`config.mk`:
```
export PLATFORM = asap7
export DESIGN_NAME = wb_arbiter_flat
export DESIGN_NICKNAME = d
export VERILOG_FILES = /design/src/rtl/wb_pkg.sv /design/src/rtl/wb_arbiter_if.sv /design/src/rtl/wb_fifo.sv /design/src/rtl/wb_arbiter.sv /design/src/flat_wrapper.sv
export SDC_FILE = /design/constraint.sdc
export NUM_CORES = 1
export LEC_CHECK = 0
export BUFFER_PORTS_ARGS = -buffer_cell BUFx2_ASAP7_75t_R
export CORE_AREA = 0.5 0.5 16.9 10.6
export CORNER = TC
export DETAILED_ROUTE_END_ITERATION = 8
export DIE_AREA = 0 0 17.4 11.1
export HOLD_SLACK_MARGIN = 15.0
export PLACE_DENSITY = 0.82
export SETUP_SLACK_MARGIN = 2.0
export SLEW_MARGIN = 30
export SYNTH_ARGS = -nofsm -noshare
export SYNTH_HDL_FRONTEND = slang
export SYNTH_SLANG_ARGS = --single-unit
```
`constraint.sdc`:
```
# times in ps, capacitances in fF
create_clock -name clk -period 220 [get_ports clk]
set_input_delay 44 -clock clk [delete_from_list [all_inputs] [get_ports clk]]
set_output_delay 44 -clock clk [all_outputs]
set_load 5 [all_outputs]
```
`src/rtl/wb_pkg.sv`:
```
// Shared writeback types: widths, source tag and the queued result entry.
// Used by the arbiter, its FIFO and the bus interface.
package wb_pkg;

    localparam int XLEN = 32;
    localparam int AREG = 5;

    typedef enum logic [1:0] {
        WB_NONE,
        WB_ALU,
        WB_SLOW
    } wb_src_e;

    typedef struct packed {
        logic [AREG-1:0] rd;
        logic [XLEN-1:0] data;
    } wb_entry_t;

endpackage

```
`src/rtl/wb_arbiter_if.sv`:
```
// Bus bundle between the execute/memory stages, the arbiter and the regfile.
// master drives results in; slave is the arbiter side.
interface wb_arbiter_if #(
    parameter int DEPTH = 2
);
    import wb_pkg::*;

    localparam int CW = $clog2(DEPTH) + 1;

    logic            alu_valid;
    logic [AREG-1:0] alu_rd;
    logic [XLEN-1:0] alu_data;
    logic            slow_valid;
    logic            slow_ready;
    logic [AREG-1:0] slow_rd;
    logic [XLEN-1:0] slow_data;
    logic            wb_we;
    logic [AREG-1:0] wb_rd;
    logic [XLEN-1:0] wb_data;
    logic            stall_req;
    logic [CW-1:0]   fifo_count;
    logic            err_sticky;

    modport master (
        output alu_valid, alu_rd, alu_data,
        output slow_valid, slow_rd, slow_data,
        input  slow_ready,
        input  wb_we, wb_rd, wb_data,
        input  stall_req, fifo_count, err_sticky
    );

    modport slave (
        input  alu_valid, alu_rd, alu_data,
        input  slow_valid, slow_rd, slow_data,
        output slow_ready,
        output wb_we, wb_rd, wb_data,
        output stall_req, fifo_count, err_sticky
    );

endinterface

```
`src/rtl/wb_fifo.sv`:
```
// Slow-path result queue: DEPTH entries, pointers carry one extra wrap bit
// so full and empty are told apart without a separate counter.
module wb_fifo
    import wb_pkg::*;
#(
    parameter int DEPTH = 2
) (
    input  logic                   clk,
    input  logic                   rst,
    input  logic                   push,
    input  logic                   pop,
    input  wb_entry_t              din,
    output wb_entry_t              dout,
    output logic                   full,
    output logic                   empty,
    output logic [$clog2(DEPTH):0] count
);
    localparam int AW = $clog2(DEPTH);
    localparam logic [AW:0] DEPTH_C = (AW + 1)'(DEPTH);

    wb_entry_t   mem [DEPTH];
    logic [AW:0] wr_ptr;
    logic [AW:0] rd_ptr;

    always_ff @(posedge clk) begin
        if (rst) begin
            wr_ptr <= '0;
            rd_ptr <= '0;
        end else begin
            if (push) wr_ptr <= wr_ptr + 1'b1;
            if (pop)  rd_ptr <= rd_ptr + 1'b1;
        end
    end

    always_ff @(posedge clk) begin
        if (push) mem[wr_ptr[AW-1:0]] <= din;
    end

    assign count = wr_ptr - rd_ptr;
    assign full  = (count == DEPTH_C);
    assign empty = (wr_ptr == rd_ptr);
    assign dout  = mem[rd_ptr[AW-1:0]];

endmodule

```
`src/rtl/wb_arbiter.sv`:
```
// Merges the ALU result and the queued slow-path results into the single
// register file write port, ALU first, with starvation-driven stall.
module wb_arbiter
    import wb_pkg::*;
#(
    parameter int DEPTH        = 2,
    parameter int STARVE_LIMIT = 4
) (
    input logic         clk,
    input logic         rst,
    wb_arbiter_if.slave bus
);
    localparam int CW = $clog2(DEPTH) + 1;
    localparam int SW = $clog2(STARVE_LIMIT + 1);
    localparam logic [CW-1:0] DEPTH_C = CW'(DEPTH);
    localparam logic [SW-1:0] LIMIT_C = SW'(STARVE_LIMIT);

    wb_src_e         src;
    wb_entry_t       slow_entry;
    wb_entry_t       head;
    logic            push;
    logic            pop;
    logic            full;
    logic            empty;
    logic [CW-1:0]   count;
    logic [CW-1:0]   cnt_nxt;
    logic            ready_q;
    logic            stall_q;
    logic            err_q;
    logic [SW-1:0]   starve;
    logic [SW-1:0]   starve_nxt;
    logic            we_q;
    logic [AREG-1:0] rd_q;
    logic [XLEN-1:0] data_q;

    assign slow_entry = '{rd: bus.slow_rd, data: bus.slow_data};

    // rd==0 results finish the handshake but never occupy a slot
    assign push = bus.slow_valid && bus.slow_ready && (bus.slow_rd != '0);

    always_comb begin
        src = WB_NONE;
        if (bus.alu_valid) src = WB_ALU;
        else if (!empty)   src = WB_SLOW;
    end

    assign pop     = (src == WB_SLOW);
    assign cnt_nxt = count + CW'(push) - CW'(pop);

    wb_fifo #(
        .DEPTH (DEPTH)
    ) u_fifo (
        .clk   (clk),
        .rst   (rst),
        .push  (push),
        .pop   (pop),
        .din   (slow_entry),
        .dout  (head),
        .full  (full),
        .empty (empty),
        .count (count)
    );

    always_comb begin
        starve_nxt = starve;
        if (pop || empty)
            starve_nxt = '0;
        else if (bus.alu_valid && starve != LIMIT_C)
            starve_nxt = starve + 1'b1;
    end

    always_ff @(posedge clk) begin
        if (rst) begin
            ready_q <= 1'b1;
            starve  <= '0;
            stall_q <= 1'b0;
            err_q   <= 1'b0;
        end else begin
            ready_q <= (cnt_nxt < DEPTH_C);
            starve  <= starve_nxt;
            if (pop)
                stall_q <= 1'b0;
            else if (starve_nxt == LIMIT_C || (full && bus.alu_valid))
                stall_q <= 1'b1;
            if (bus.alu_valid && stall_q)
                err_q <= 1'b1;
        end
    end

    always_ff @(posedge clk) begin
        if (rst) begin
            we_q   <= 1'b0;
            rd_q   <= '0;
            data_q <= '0;
        end else begin
            unique case (src)
                WB_ALU: begin
                    we_q <= (bus.alu_rd != '0);
                    if (bus.alu_rd != '0) begin
                        rd_q   <= bus.alu_rd;
                        data_q <= bus.alu_data;
                    end
                end
                WB_SLOW: begin
                    we_q   <= 1'b1;
                    rd_q   <= head.rd;
                    data_q <= head.data;
                end
                WB_NONE: we_q <= 1'b0;
                default: we_q <= 1'b0;
            endcase
        end
    end

    // slow_ready is forced low while reset is held
    assign bus.slow_ready = ready_q & ~rst;
    assign bus.wb_we      = we_q;
    assign bus.wb_rd      = rd_q;
    assign bus.wb_data    = data_q;
    assign bus.stall_req  = stall_q;
    assign bus.fifo_count = count;
    assign bus.err_sticky = err_q;

endmodule

```
`src/flat_wrapper.sv`:
```
// flat-port wrapper written by rule: the top's interface ports become plain ports
module wb_arbiter_flat import wb_pkg::*;
#(
    parameter int DEPTH        = 2,
    parameter int STARVE_LIMIT = 4
)
  (clk, rst, bus_alu_valid, bus_alu_rd, bus_alu_data, bus_slow_valid, bus_slow_rd, bus_slow_data, bus_slow_ready, bus_wb_we, bus_wb_rd, bus_wb_data, bus_stall_req, bus_fifo_count, bus_err_sticky);
  wb_arbiter_if #(.DEPTH(DEPTH)) bus_i ();
  input logic clk;
  input logic rst;
  input wire logic [$bits(bus_i.alu_valid)-1:0] bus_alu_valid;
  input wire logic [$bits(bus_i.alu_rd)-1:0] bus_alu_rd;
  input wire logic [$bits(bus_i.alu_data)-1:0] bus_alu_data;
  input wire logic [$bits(bus_i.slow_valid)-1:0] bus_slow_valid;
  input wire logic [$bits(bus_i.slow_rd)-1:0] bus_slow_rd;
  input wire logic [$bits(bus_i.slow_data)-1:0] bus_slow_data;
  output wire logic [$bits(bus_i.slow_ready)-1:0] bus_slow_ready;
  output wire logic [$bits(bus_i.wb_we)-1:0] bus_wb_we;
  output wire logic [$bits(bus_i.wb_rd)-1:0] bus_wb_rd;
  output wire logic [$bits(bus_i.wb_data)-1:0] bus_wb_data;
  output wire logic [$bits(bus_i.stall_req)-1:0] bus_stall_req;
  output wire logic [$bits(bus_i.fifo_count)-1:0] bus_fifo_count;
  output wire logic [$bits(bus_i.err_sticky)-1:0] bus_err_sticky;
  assign bus_i.alu_valid = bus_alu_valid;
  assign bus_i.alu_rd = bus_alu_rd;
  assign bus_i.alu_data = bus_alu_data;
  assign bus_i.slow_valid = bus_slow_valid;
  assign bus_i.slow_rd = bus_slow_rd;
  assign bus_i.slow_data = bus_slow_data;
  assign bus_slow_ready = bus_i.slow_ready;
  assign bus_wb_we = bus_i.wb_we;
  assign bus_wb_rd = bus_i.wb_rd;
  assign bus_wb_data = bus_i.wb_data;
  assign bus_stall_req = bus_i.stall_req;
  assign bus_fifo_count = bus_i.fifo_count;
  assign bus_err_sticky = bus_i.err_sticky;
  wb_arbiter #(.DEPTH(DEPTH), .STARVE_LIMIT(STARVE_LIMIT)) u_core (.clk(clk), .rst(rst), .bus(bus_i));
endmodule
```
== Yosys cells after proc, flatten, opt, wreduce, memory -nomap -nowiden ==
Memory sizes are Yosys's and may differ from the RTL's. A register that Yosys moved wholly into a read port is not among the register bits.
Cells that the tools add are included.

* Add/subtract/negate cells: 6
* $lt $le $gt $ge: 1
* Eq/ne operators: 7
* Multiplexer cells: 13
* Bitwise logic cells: 2
* Reduce and logical (&&, ||, !) cells: 12

{| class="wikitable"
|+ Operators with widths
! kind !! number
|-
| 32-bit one-hot mux with 2 select lines || 1
|-
| 32-bit 2-to-1 mux || 1
|-
| 5-bit one-hot mux with 2 select lines || 1
|-
| 5-bit nonzero test || 2
|-
| 3-bit 2-to-1 mux || 2
|-
| 1-bit logical AND || 5
|-
| 5-bit 2-to-1 mux || 1
|-
| 2-bit by 1-bit adder with 2-bit output (second input constant) || 2
|-
| 2-bit == test (second input constant) || 2
|-
| 1-bit 2-to-1 mux || 4
|-
| 2-bit 2-to-1 mux || 2
|-
| 3-bit by 1-bit adder with 3-bit output (second input constant) || 1
|-
| 3-bit == test (second input constant) || 1
|-
| 3-bit inequality test (second input constant) || 1
|-
| 2-bit by 1-bit adder with 2-bit output || 1
|-
| 2-bit by 1-bit == test with 1-bit output (second input constant) || 1
|-
| 2-bit == test || 1
|-
| 1-bit logical OR || 2
|-
| 2-bit < comparator (second input constant) || 1
|-
| 2-bit by 1-bit inequality test with 1-bit output (second input constant) || 1
|-
| 1-bit one-hot mux with 2 select lines || 1
|-
| 2-bit AND reduction || 1
|-
| 2-bit nonzero test || 1
|-
| 2-bit OR reduction || 1
|-
| 4 further kinds || 4
|}

* Register bits: 48
* Memory bits (writable): 74
* Word-level logic and storage cells: 51
* Memories: 1

{| class="wikitable"
|+ Memories
! name !! depth !! bits a word !! read ports !! clocked after Yosys merged registers in !! write ports !! RTL line !! RTL
|-
| u_core.u_fifo.mem || 2 || 37 || 1 || 1 || 1 || wb_fifo.sv:21 || <nowiki>wb_entry_t mem [DEPTH];</nowiki>
|}

== Logic depth before layout (Yosys ltp) ==
Gate-level depths: netlist of the first run.

* Word-level depth: 8
* Depth in mapped cells: 7
* Gate-level depth less buffers: 5

== Modules after synthesis ==
Synthesis of the first run repeated with hierarchy kept, for this count alone.

* Cell total of the unflattened synthesis: 642
* Area total of the unflattened synthesis: 83.019 µm²

{| class="wikitable"
|+ By module, submodules not included
! module !! instances !! cells each !! area an instance (µm²)
|-
| wb_fifo || 1 || 390 || 50.243
|-
| wb_arbiter || 1 || 252 || 32.776
|}

== Worst setup path before layout of the first run ==
No wires, ideal clock.

* Path type: reg2reg
* Start point: reg u_core.u_fifo.rd_ptr[1]
* End point: reg u_core.data_q[2], in the netlist u_core.bus.wb_data[2]
* Library setup time: 20.2 ps
* Arrival: 226.3 ps
* Slack: -26.4 ps
* Cell stages (with the launch flop): 6
* Path buffers: 2
* Cells stage by stage: DFFHQNx1 -> XNOR2x2 -> AOI21x1 -> BUFx6f -> BUFx2 -> OA211x2

* Longest elaborated chain between the ends: 6
* Elaborated cells between the ends (all ways): 9

{| class="wikitable"
|+ RTL lines
! what !! RTL line !! RTL
|-
| start, declared || wb_fifo.sv:23 || <nowiki>logic [AW:0] rd_ptr;</nowiki>
|-
| start signal, assigned || wb_fifo.sv:31 || <nowiki>if (pop) rd_ptr <= rd_ptr + 1'b1;</nowiki>
|-
| 2-bit == test * || wb_fifo.sv:41 || <nowiki>assign empty = (wr_ptr == rd_ptr);</nowiki>
|-
| 2-bit 2-to-1 mux * || wb_arbiter.sv:44 || <nowiki>else if (!empty) src = WB_SLOW;</nowiki>
|-
| 2-bit 2-to-1 mux * || wb_arbiter.sv:43 || <nowiki>if (bus.alu_valid) src = WB_ALU;</nowiki>
|-
| 2-bit by 1-bit == test with 1-bit output or 2-bit == test (tied branches) || wb_arbiter.sv:96 || <nowiki>unique case (src)</nowiki>
|-
| 2-bit by 1-bit inequality test with 1-bit output (no line) or 2-bit nonzero test (tied branches) || -- ||
|-
| 2-bit AND reduction (no line) || -- ||
|-
| end signal, assigned || wb_arbiter.sv:101 || <nowiki>data_q <= bus.alu_data;</nowiki>
|-
| end signal, assigned || wb_arbiter.sv:107 || <nowiki>data_q <= head.data;</nowiki>
|-
| end, declared || wb_arbiter.sv:34 || <nowiki>logic [XLEN-1:0] data_q;</nowiki>
|}

Mark *: on every way between the ends. The rest lies on a longest branch, timed or not.
A chain may end at the register's enable or synchronous reset.

== Final worst setup path of the first run ==
* Start point: reg u_core.u_fifo.rd_ptr[1]
* End point: out bus_fifo_count[1]

* Longest elaborated chain between the ends: 1

{| class="wikitable"
|+ RTL lines
! what !! RTL line !! RTL
|-
| 2-bit subtractor || wb_fifo.sv:39 || <nowiki>assign count = wr_ptr - rd_ptr;</nowiki>
|-
| end, declared || flat_wrapper.sv:22 || <nowiki>output wire logic [$bits(bus_i.fifo_count)-1:0] bus_fifo_count;</nowiki>
|}

Every way passes these cells.

==> summary.txt, run 1 <==
Outcome
  – Outcome: finished, violations left
  – Failing checks: setup timing

Setup path
  – Slowest cell on the critical path: DFFHQNx1
  – WP data arrival: 261 ps
  – CP max FO: 4
  – Startpoint Class: flop
  – Critical path class: flop to output pin
  – FF-to-FF Start: u_core.u_fifo.wr_ptr[0]$_SDFFE_PP0P_
  – Critical path's most frequent cell: BUFx6f
  – Crit path largest cell delay: 60 ps
  – Reg-to-reg setup timing slack: -52 ps
  – CP cell instances: XNOR2x2, BUFx6f, OAI21x1, AND2x2, BUFx6f
  – Worst setup EP type: output pin
  – Worst R2R End: u_core.bus.wb_data[26]$_SDFFE_PP0P_
  – Worst EP required: about 180 ps
  – Reg2Reg Depth: 8

Routing
  – M4 WL: approximately 240 µm
  – M3 WL: 1010 µm
  – DRT Pass-1 Iters: 6
  – Via density per instance: between 6 and 7
  – Via Count: 6975
  – Drt wl/cell: ~2.1 µm
  – Routed WL: roughly 2100 µm
  – Post-route DRC violation count: 0
  – Antenna viol nets, final: 0
  – Detailed router's first-iteration violation count: 134
  – Routed length on M2: 766 µm

Logic synthesis
  – Synth top area share: 44.6%
  – Syn nets: 704
  – Cell variety after synth: 26
  – FF+latch count, synth: around 120
  – Post-synth top flop: DFFHQNx1
  – Part of the Yosys area used for sequential elements: approximately 45%
  – Mapped Area: 80.3 µm²
  – Ys async rst share: 0%
  – Synth area leader: DFFHQNx1
  – Post-synthesis cell count: around 630
  – Syn Area/Cell: 0.128 µm²
  – Top post-synthesis cells by area: DFFHQNx1 45%, AO21x1 15%, NOR2x1 8.1%
  – Synth warn: 1

Placed design
  – Dpl cells: 811
  – Port bufs: 120
  – Placer Congestion: about 0.53
  – DPL Wire Length: 1150 µm
  – Placed cell area: 92.3 µm²

STA
  – Final Cycle Share: 139%
  – F_max: roughly 3300 MHz
  – Final hold viol count: 0
  – Setup Viol. Count Final: ~130
  – Unrepaired setup endpoints after global routing: true
  – Slew headroom: 80.9%
  – Final hold slack: 18.4 ps
  – Fin crit period: 305 ps
  – Clk_skew: 4.46 ps
  – Slew Viols, Final: 0
  – Slack of the critical path: -84.9 ps
  – Worst-margin pin slew: about 61 ps

CTS
  – Worst-Skew Late Latency: 83 ps
  – Sink Count: 123
  – Htree depth: 4
  – CTS Root Cell: BUFx4
  – Register clock-pin slew on the reported worst setup and hold paths: 15 ps
  – CTS buffer count: 17
  – TritonCTS clock tree: done
  – Clock Path Buffers: 2

Power and ir drop
  – Leak Pwr: roughly 0.12 µW
  – Maximum vdd drop: 0.0144 V
  – Total power per unit cell area: 26300 mW/mm²
  – Tot Pwr: approximately 3100 µW

Floorplan
  – Core area: 163 µm²
  – Die height: 11.1 µm
  – Starting Density: 49.3%
  – I/O pin total: ~120
  – Die area: 193 µm²
  – Std cell rows: 37
  – Die width: 17.4 µm

Final layout
  – Fill cells: just under 700
  – Register area: about 36 µm²
  – Post-Layout Cell Count: 998
  – Finished Cell Area: 119 µm²
  – Multi-input logic area: 41.8 µm²
  – Final Util: 72.9%
  – Fraction of layout cells with a size suffix above 1: 54.4%
  – Ant. Diodes: 0
  – Area Growth Syn to Fin: 47.9%
  – Fin nets: around 1000

Hold path
  – Hold Path Sink: u_core.u_fifo.mem[0][10]$_DFFE_PP_
  – Hold Path Class: input port to flop
  – Worst hold path startpoint: bus_slow_data[10]
  – Hold Crit Depth: 4

Global routing
  – Vias in the first global route: 6378
  – Total global routing overflow: 0
  – First-pass GRT wire length: between 3000 and 4000 µm
  – Largest net degree at the start of global routing: 38
  – GRT Resource Usage Total: approximately 12%

Flow run
  – Max-cap violations: 0
repair_timing:
action / 4_1_cts / 5_1_grt
pin swaps: 36 / 31
endpoints found under the hold margin: 75 / 45
hold buffers: 75 / 24
setup endpoints to repair: 110 / 165
setup buffers: 21 / 11
gates resized for setup: 123 / 66
cloned: 16 / 11
registers in the layout (all words and copies together), names as in the netlist, named ones only:
register / count
u_core.bus.stall_req: 1
u_core.ready_q: 1
u_core.bus.err_sticky: 1
u_core.u_fifo.rd_ptr: 2
u_core.bus.wb_rd: 5
u_core.bus.wb_we: 1
u_core.bus.wb_data: 32
u_core.u_fifo.wr_ptr: 2
u_core.starve: 3
u_core.u_fifo.mem: 74
kinds of logic after synthesis:
kind of cell,count (synthesis),synth area share (%)
buffers and inverters,95,7.62
DFF,123,44.6
and+or+nand+nor,202,22.2
AOI/OAI and AO/OA,200,24.3
xor gates and xnor gates,6,1.22
worst max-delay path, delay by kind of cell (launching register included):
| kind | cells | cell delay, ps |
|---|---|---|
| DFF | 1 | 60 |
| AOI/OAI and AO/OA | 1 | 9 |
| xor gates and xnor gates | 1 | 46 |
| buffers and inverters | 2 | 40 |
| and+or+nand+nor | 1 | 23 |
synthesized netlist by cell type, types with 4 or more instances:
master	instances
AO21x1	140
DFFHQNx1	123
NOR2x1	74
INVx1	46
AND2x2	44
OA211x2	39
AND3x1	37
BUFx2	36
NAND2x1	36
AOI21x1	7
BUFx4f	6
AO221x1	5
OR3x1	5
BUFx3	4
OA21x2	4
XNOR2x2	4
metrics by stage:
step / setup WS, ps / setup TNS [ps]
2_1_floorplan: -20.6 / -702
3_3_place_gp: -36.4 / -3006
3_5_place_dp: -38.0 / -3099
4_1_cts: -82.8 / -2204
5_1_grt: -92.6 / -3765
6_report: -84.9 / -3171
worst max-delay path by stage:
stage / from / end / slack, ps / cells after the start
final: u_core.u_fifo.rd_ptr[1]$_SDFFE_PP0P_ / bus_fifo_count[1] / -85 / 5
after global placement: bus_slow_rd[0] / u_core.u_fifo.mem[1][8]$_DFFE_PP_ / -36 / 6
after CTS: u_core.u_fifo.rd_ptr[1]$_SDFFE_PP0P_ / bus_fifo_count[1] / -83 / 5
after floorplan: bus_alu_rd[4] / u_core.bus.wb_data[3]$_SDFFE_PP0P_ / -21 / 6
after global routing: u_core.u_fifo.wr_ptr[1]$_SDFFE_PP0P_ / bus_fifo_count[1] / -93 / 5
after detailed placement: bus_slow_rd[0] / u_core.u_fifo.mem[1][5]$_DFFE_PP_ / -38 / 6
cell usage in the layout (no fill, tap or decap), drive strengths merged:
master and count:
XNOR2 5, AOI221 1, NAND2 36, OR5 2
BUF 343, AO211 1, AND4 2, DFFHQN 123
AND3 37, OA211 39, AO221 5, AOI21 7
XOR2 1, NAND3 1, OR3 5, AO21 140
OAI21 3, NOR2 74, OA21 4, AND2 44
OR2 1, INV 50
per-layer routing:
metal | track usage, % | vias to the layer above | share of wire (%)
M7 | 0 | - | 0
M4 | 4.15 | 95 | 11
M5 | 2.93 | 0 | 3.4
M3 | 24.0 | 538 | 48
M1 | - | 2668 | -
M2 | 29.2 | 3674 | 37
M6 | 0 | 0 | 0
cell type report:
class                      instances  area share [%]
timing repair buffer             315            25.7
clock inverter                     4           0.270
clock buffer                      28            5.06
tap                               74            1.82
inverter                          46            1.72
sequential                       123            30.2
multi-input combinational        408            35.2
power by group:
group          total (µW)  switching (µW)  internal, µW
Combinational        1090             456           629
Sequential           1180             166          1010
Clock                 862             286           576
Total                3120             908          2210
(Power assumes the default switching activity.)
==> run 2, diff against run 1 <==
==> constraint.sdc (replaced) <==
# times in ps, capacitances in fF
create_clock -name clk -period 220 [get_ports clk]
set_input_delay 22 -clock clk [delete_from_list [all_inputs] [get_ports clk]]
set_output_delay 22 -clock clk [all_outputs]
set_load 5 [all_outputs]
==> run 2 against run 1 <==
Net effect: the flow still finishes with violations (setup timing); critical path depth stayed put; clock-buffer cell count down 3; final area rose by 2.2%; critical endpoint unchanged; largest power group unchanged.
==> summary.txt, run 2 (synthesized netlist as in run 1, its figures left out) <==
Floorplan
  – Starting Density: 49.3% (unchanged)
  – I/O pin total: 121 (unchanged)
  – Die area: 193 µm² (unchanged)
  – Std cell rows: 37 (unchanged)
  – Die width: 17.4 µm (unchanged)
  – Die height: 11.1 µm (unchanged)
  – Core area: 163 µm² (unchanged)

Routing
  – Via density per instance: 6.85 (-1.9%)
  – M3 WL: 1080 µm (+7.3%)
  – Drt wl/cell: 2.02 µm (-3.6%)
  – M4 WL: 241 µm (+0.42%)
  – Routed length on M2: 770 µm (+0.52%)
  – Detailed router's first-iteration violation count: 178 (+33%)
  – Routed WL: 2150 µm (+3.1%)
  – Post-route DRC violation count: 0 (unchanged)
  – Antenna viol nets, final: 0 (unchanged)
  – Via Count: 7312 (+4.8%)
  – DRT Pass-1 Iters: 4 (-2)

CTS
  – CTS buffer count: 17 (unchanged)
  – Sink Count: 123 (unchanged)
  – Worst-Skew Late Latency: 83 ps (about the same)
  – Register clock-pin slew on the reported worst setup and hold paths: 15 ps (about the same)
  – TritonCTS clock tree: done
  – CTS Root Cell: BUFx4
  – Htree depth: 4 (unchanged)
  – Clock Path Buffers: 2 (unchanged)

Setup path
  – FF-to-FF Start: u_core.u_fifo.rd_ptr[1]$_SDFFE_PP0P_
  – Worst R2R End: u_core.bus.wb_data[29]$_SDFFE_PP0P_
  – Reg2Reg Depth: 8 (unchanged)
  – Worst setup EP type: output pin
  – Critical path class: flop to output pin
  – Crit path capture: bus_fifo_count[1]
  – Startpoint Class: flop
  – WP data arrival: 270 ps (+9 ps)
  – Start point of the critical path: u_core.u_fifo.rd_ptr[1]$_SDFFE_PP0P_
  – CP max FO: 4 (unchanged)
  – Reg-to-reg setup timing slack: -49 ps (+2 ps)
  – Worst EP required: 198 ps (+22 ps)

Global routing
  – Vias in the first global route: 7040 (+10%)
  – First-pass GRT wire length: 3270 µm (+7.9%)
  – M4 usage: 3.46% (-0.69 points)
  – Grt peak-use layer: M2
  – GRT M3 Usage: 27.4% (+3.4 points)
  – Largest net degree at the start of global routing: 33 (-13%)
  – GRT Resource Usage Total: 13.1% (+0.81 points)
  – M2 usage: 30.0% (+0.88 points)
  – Total global routing overflow: 0 (unchanged)

Outcome
  – Failing checks: setup timing
  – Outcome: finished, violations left

Final layout
  – Ant. Diodes: 0 (unchanged)
  – Fraction of layout cells with a size suffix above 1: 57.2% (+2.8 points)
  – Fin nets: 1058 (+7.0%)
  – Max FFs per register: 74 (unchanged)
  – Leading cell types in the layout, fill and taps excluded: 305 x BUFx2, 140 x AO21x1, 123 x DFFHQNx1, 51 x NOR2x2
  – Area Growth Syn to Fin: 51.2%
  – Most common cell after layout, fill and taps aside: BUFx2

STA
  – Clk_skew: 5.15 ps (+0.686 ps)
  – Final Cycle Share: 133% (-6.0 points)
  – Final hold slack: 16.7 ps (-1.66 ps)
  – Unrepaired setup endpoints after global routing: true
  – Slew Viols, Final: 0 (unchanged)
  – Worst-margin pin slew: 78.7 ps (+17.6 ps)
  – Final hold viol count: 0 (unchanged)
  – Fin crit period: 292 ps (-13.1 ps)
  – Slack of the critical path: -71.8 ps (+13.1 ps)
  – Setup tns final: -2620 ps (+551 ps)
  – Slew headroom: 75.4% (-5.5 points)
  – Setup Viol. Count Final: 106 (-16%)
  – F_max: 3430 MHz (+4.5%)

Placed design
  – Placement Setup Slack: -15.0 ps (+23.0 ps)
  – Placer Congestion: 0.543 (+2.4%)
  – DPL Wire Length: 1150 µm (-0.43%)
  – Port bufs: 120 (unchanged)

Flow run
  – Max-cap violations: 0 (unchanged)

Power and ir drop
  – Reg power frac: 39.8% (+2.2 points)
  – Total power per unit cell area: 24400 mW/mm² (-7.1%)
  – Maximum vdd drop: 0.00978 V (-32%)
  – Sw frac: 30.4% (+1.3 points)
  – Total net switching power: 901 µW (-0.80%)
  – Leak Pwr: 0.120 µW (-0.86%)
  – Comb pwr share: 35.6% (+0.9 points)
  – Clock power frac: 24.6% (-3.0 points)
  – Internal: 2060 µW (-6.8%)

Hold path
  – Hold Path Class: input port to flop
-- run 2: cell types whose count changed in the layout (fill, tap and decap cells not counted), sizes merged --
cell / previous run / this run
AO21: 140 / 141
BUF: 343 / 408
INV: 50 / 53
-- run 2: stage by stage --
stage | cell area, µm² | total power (µW) | instances | utilization, %
2_1_floorplan | 80.9 | 1850 | 626 | -
3_3_place_gp | 92.3 | 1980 | 814 | 56.6
3_5_place_dp | 92.3 | 2000 | 814 | 56.6
4_1_cts | 117 | 2880 | 1044 | 71.8
5_1_grt | 121 | 3040 | 1067 | 74.5
6_report | 121 | 2960 | 1067 | 74.5
-- run 2: final cells by class --
type | instances | area, µm²
Sequential cell | 123 | 35.9
Clock inverter | 7 | 0.598
Tap cell | 74 | 2.16
Clock buffer | 25 | 4.65
Multi-Input combinational cell | 409 | 41.8
Timing Repair Buffer | 383 | 34.4
Fill cell | 647 | 41.5
Inverter | 46 | 2.07
-- run 2: how the worst min path moves through the flow --
stage / endpoint / slack, ps / cells after the start / from
after detailed placement: u_core.u_fifo.mem[1][23]$_DFFE_PP_ / 48 / 2 / bus_slow_data[23]
after global routing: u_core.u_fifo.mem[1][1]$_DFFE_PP_ / 15 / 5 / bus_slow_data[1]
after CTS: u_core.bus.wb_data[19]$_SDFFE_PP0P_ / 5 / 4 / bus_alu_data[19]
after global placement: u_core.u_fifo.mem[0][23]$_DFFE_PP_ / 48 / 2 / bus_slow_data[23]
final: u_core.u_fifo.mem[1][1]$_DFFE_PP_ / 17 / 5 / bus_slow_data[1]
after floorplan: u_core.bus.wb_we$_SDFF_PP0_ / 17 / 1 / rst
-- run 2: timing repair --
action                                  CTS  global route
pin swaps                                 6            15
endpoints found under the setup margin   86           121
gates cloned                             13             4
hold buffers                            175            12
setup buffers                            10             7
hold endpoints to repair                118            12
resized for setup                        93            45
-- run 2: critical path, stage by stage (launching register included) --
cell	delay (ps)
DFFHQNx1	58
XNOR2x2	42
BUFx6f	20
OR3x1	26
AND2x2	22
BUFx6f	19
-- run 2: power by group through the flow --
| stage | Combinational, µW | Clock (µW) | Sequential, µW |
|---|---|---|---|
| floorplan | 710 | 0 | 1140 |
| global placement | 831 | 0 | 1150 |
| detailed placement | 843 | 0 | 1150 |
| CTS | 992 | 726 | 1170 |
| global route | 1090 | 752 | 1190 |
| finish | 1060 | 729 | 1180 |
-- run 2: per-layer routing --
metal	vias to the layer above	share of wire (%)
M5	0	2.6
M1	2806	-
M2	3843	36
M7	-	0
M3	564	50
M6	0	0
M4	99	11
==> run 3, diff against run 2 <==
SKIP_LAST_GASP = 1   (was default)
==> run 3 against run 2 <==
Net effect: the flow still finishes with violations (setup timing); register-to-register slack improved by 4 ps; worst hold slack better by 0.11 ps; final cell count rose by 0.47%; power is 1.1% higher; clock skew barely moved; routed wire length is 2.6% higher; clock-buffer cell count is the same; sequential share of layout area decreased by 0.26 points; sequential power barely moved; core utilization rose by 0.66 points; combinational power about the same; largest power group unchanged.
==> summary.txt, run 3 (synthesized netlist as in run 1, its figures left out) <==
Outcome
  – Outcome: finished, violations left
  – Failing checks: setup timing

CTS
  – Htree depth: 4 (unchanged)
  – TritonCTS clock tree: done
  – CTS Root Cell: BUFx4
  – Worst-Skew Late Latency: 82 ps (about the same)
  – CTS buffer count: 17 (unchanged)
  – Register clock-pin slew on the reported worst setup and hold paths: 16 ps (about the same)
  – Sink Count: 123 (unchanged)
  – Clock Path Buffers: 2 (unchanged)

STA
  – Unrepaired setup endpoints after global routing: true
  – Final hold viol count: 0 (unchanged)
  – Slew Viols, Final: 0 (unchanged)
  – Slack of the critical path: -70.9 ps (+0.908 ps)
  – Fin crit period: 291 ps (-0.908 ps)
  – Worst-margin pin slew: 81.6 ps (+2.99 ps)
  – Slew headroom: 74.5% (-0.93 points)
  – Setup Viol. Count Final: 123 (+16%)
  – Clk_skew: 5.13 ps (-0.0170 ps)
  – Final Cycle Share: 132% (-0.41 points)
  – Final hold slack: 16.8 ps (+0.107 ps)
  – F_max: 3440 MHz (+0.31%)

Setup path
  – Critical path class: flop to output pin
  – WP data arrival: 269 ps (about the same)
  – FF-to-FF Start: u_core.u_fifo.wr_ptr[0]$_SDFFE_PP0P_
  – CP cell instances: XNOR2x2, BUFx6f, OR3x1, AND2x2, BUFx6f
  – CP max FO: 4 (unchanged)
  – Worst setup EP type: output pin
  – Slowest cell on the critical path: DFFHQNx1
  – Startpoint Class: flop
  – Critical path's most frequent cell: BUFx6f
  – Crit path largest cell delay: 58 ps (about the same)
  – Worst EP required: 198 ps (about the same)
  – Start point of the critical path: u_core.u_fifo.rd_ptr[1]$_SDFFE_PP0P_

Placed design
  – Port bufs: 120 (unchanged)
  – DPL Wire Length: 1150 µm (unchanged)
  – Placer Congestion: 0.543 (unchanged)
  – Dpl cells: 814 (unchanged)
  – Placement Setup Slack: -15.0 ps (unchanged)

Final layout
  – Max FFs per register: 74 (unchanged)
  – Most common cell after layout, fill and taps aside: BUFx2
  – Fraction of layout cells with a size suffix above 1: 58.2% (+1.0 points)
  – Post-Layout Cell Count: 1072 (+0.47%)
  – Leading cell types in the layout, fill and taps excluded: 306 x BUFx2, 140 x AO21x1, 123 x DFFHQNx1, 54 x NOR2x2
  – Final Util: 75.2% (+0.66 points)
  – Fin nets: 1063 (+0.47%)
  – Ant. Diodes: 0 (unchanged)
  – Area Growth Syn to Fin: 52.5%

Global routing
  – Largest net degree at the start of global routing: 33 (unchanged)
  – First-pass GRT wire length: 3260 µm (about the same)
  – Total global routing overflow: 0 (unchanged)
  – Vias in the first global route: 7007 (-0.47%)
  – GRT Resource Usage Total: 13.1% (about the same)

Floorplan
  – Std cell rows: 37 (unchanged)
  – I/O pin total: 121 (unchanged)
  – Die area: 193 µm² (unchanged)
  – Die width: 17.4 µm (unchanged)
  – Starting Density: 49.3% (unchanged)
  – Core area: 163 µm² (unchanged)
  – Die height: 11.1 µm (unchanged)

Power and ir drop
  – Total power per unit cell area: 24500 mW/mm² (+0.23%)
  – Sw frac: 30.6% (+0.23 points)
  – Internal: 2080 µW (+0.78%)
  – Clock power frac: 24.3% (-0.3 points)
  – Reg power frac: 39.4% (-0.4 points)
  – Total net switching power: 918 µW (+1.9%)
  – Tot Pwr: 3000 µW (+1.1%)
  – Leak Pwr: 0.121 µW (+1.3%)
  – Maximum vdd drop: 0.0104 V (+6.1%)
  – Comb pwr share: 36.3% (+0.7 points)

Routing
  – Detailed router's first-iteration violation count: 192 (+7.9%)
  – Via density per instance: 6.87 (+0.31%)
  – Post-route DRC violation count: 0 (unchanged)
  – Drt wl/cell: 2.06 µm (+2.2%)
  – DRT Pass-1 Iters: 4 (unchanged)
  – Routed WL: 2210 µm (+2.6%)
  – Antenna viol nets, final: 0 (unchanged)
  – Via Count: 7369 (+0.78%)

Flow run
  – Max-cap violations: 0 (unchanged)

Hold path
  – Worst hold path startpoint: bus_slow_data[6]
  – Hold Path Class: input port to flop
## run 3: cell types whose count changed in the layout (fill, tap and decap cells not counted)
cell	delta
NOR2x2	+3
NAND2x2	+5
NOR2x1	-3
NAND2x1	-5
BUFx4	+1
BUFx6f	-2
BUFx3	+3
BUFx12f	+1
BUFx10	+1
BUFx2	+1
## run 3: layout make-up
type                            count  area (µm²)
Inverter                           46        2.07
Multi-Input combinational cell    409        42.2
Clock buffer                       25        4.65
Clock inverter                      7       0.598
Sequential cell                   123        35.9
Tap cell                           74        2.16
Timing Repair Buffer              388        35.0
Fill cell                         645        40.4
## run 3: per-stage QoR
| stage | cell area [µm²] | TNS, ps |
|---|---|---|
| CTS | 117 | -1611 |
| global placement | 92.3 | -685 |
| global route | 123 | -3835 |
| floorplan | 80.9 | -584 |
| finish | 123 | -3098 |
| detailed placement | 92.3 | -1025 |
## run 3: repair_timing
action | CTS | global route
setup buffers | 10 | 10
endpoints found under the hold margin | 118 | 13
hold buffers | 175 | 13
cloned | 13 | 8
pin swaps | 5 | 20
endpoints found under the setup margin | 86 | 104
resized for setup | 85 | 64
## run 3: path summary, 6_finish.rpt
kind | depth (start not counted) | slack [ps] | endpoint
setup / recovery | 5 | -71 | bus_fifo_count[1]
hold / removal | 5 | 17 | u_core.u_fifo.mem[1][6]$_DFFE_PP_
setup reg to reg | 8 | -45 | u_core.bus.wb_data[29]$_SDFFE_PP0P_
hold reg to reg | 2 | 72 | u_core.u_fifo.mem[0][20]$_DFFE_PP_
## run 3: worst max-delay path: cells and delay by family, from the launching register on
kind          cells  cell delay, ps
xor+xnor          1              41
buf+inv           2              39
flops             1              58
simple gates      2              48
## run 3: per-layer routing
metal | global-route usage [%] | wire, µm | vias up
M1 | - | - | 2817
M6 | 0 | 0 | 0
M3 | 27.4 | 1110 | 579
M7 | 0 | 0 | -
M2 | 29.9 | 781 | 3882
M5 | 2.75 | 50 | 0
M4 | 3.58 | 266 | 91
## run 3: power groups by stage
stage	Combinational, µW	Clock, µW	Sequential (µW)
2_1_floorplan	710	0	1140
3_3_place_gp	831	0	1150
3_5_place_dp	843	0	1150
4_1_cts	987	726	1170
5_1_grt	1120	752	1190
6_report	1090	729	1180
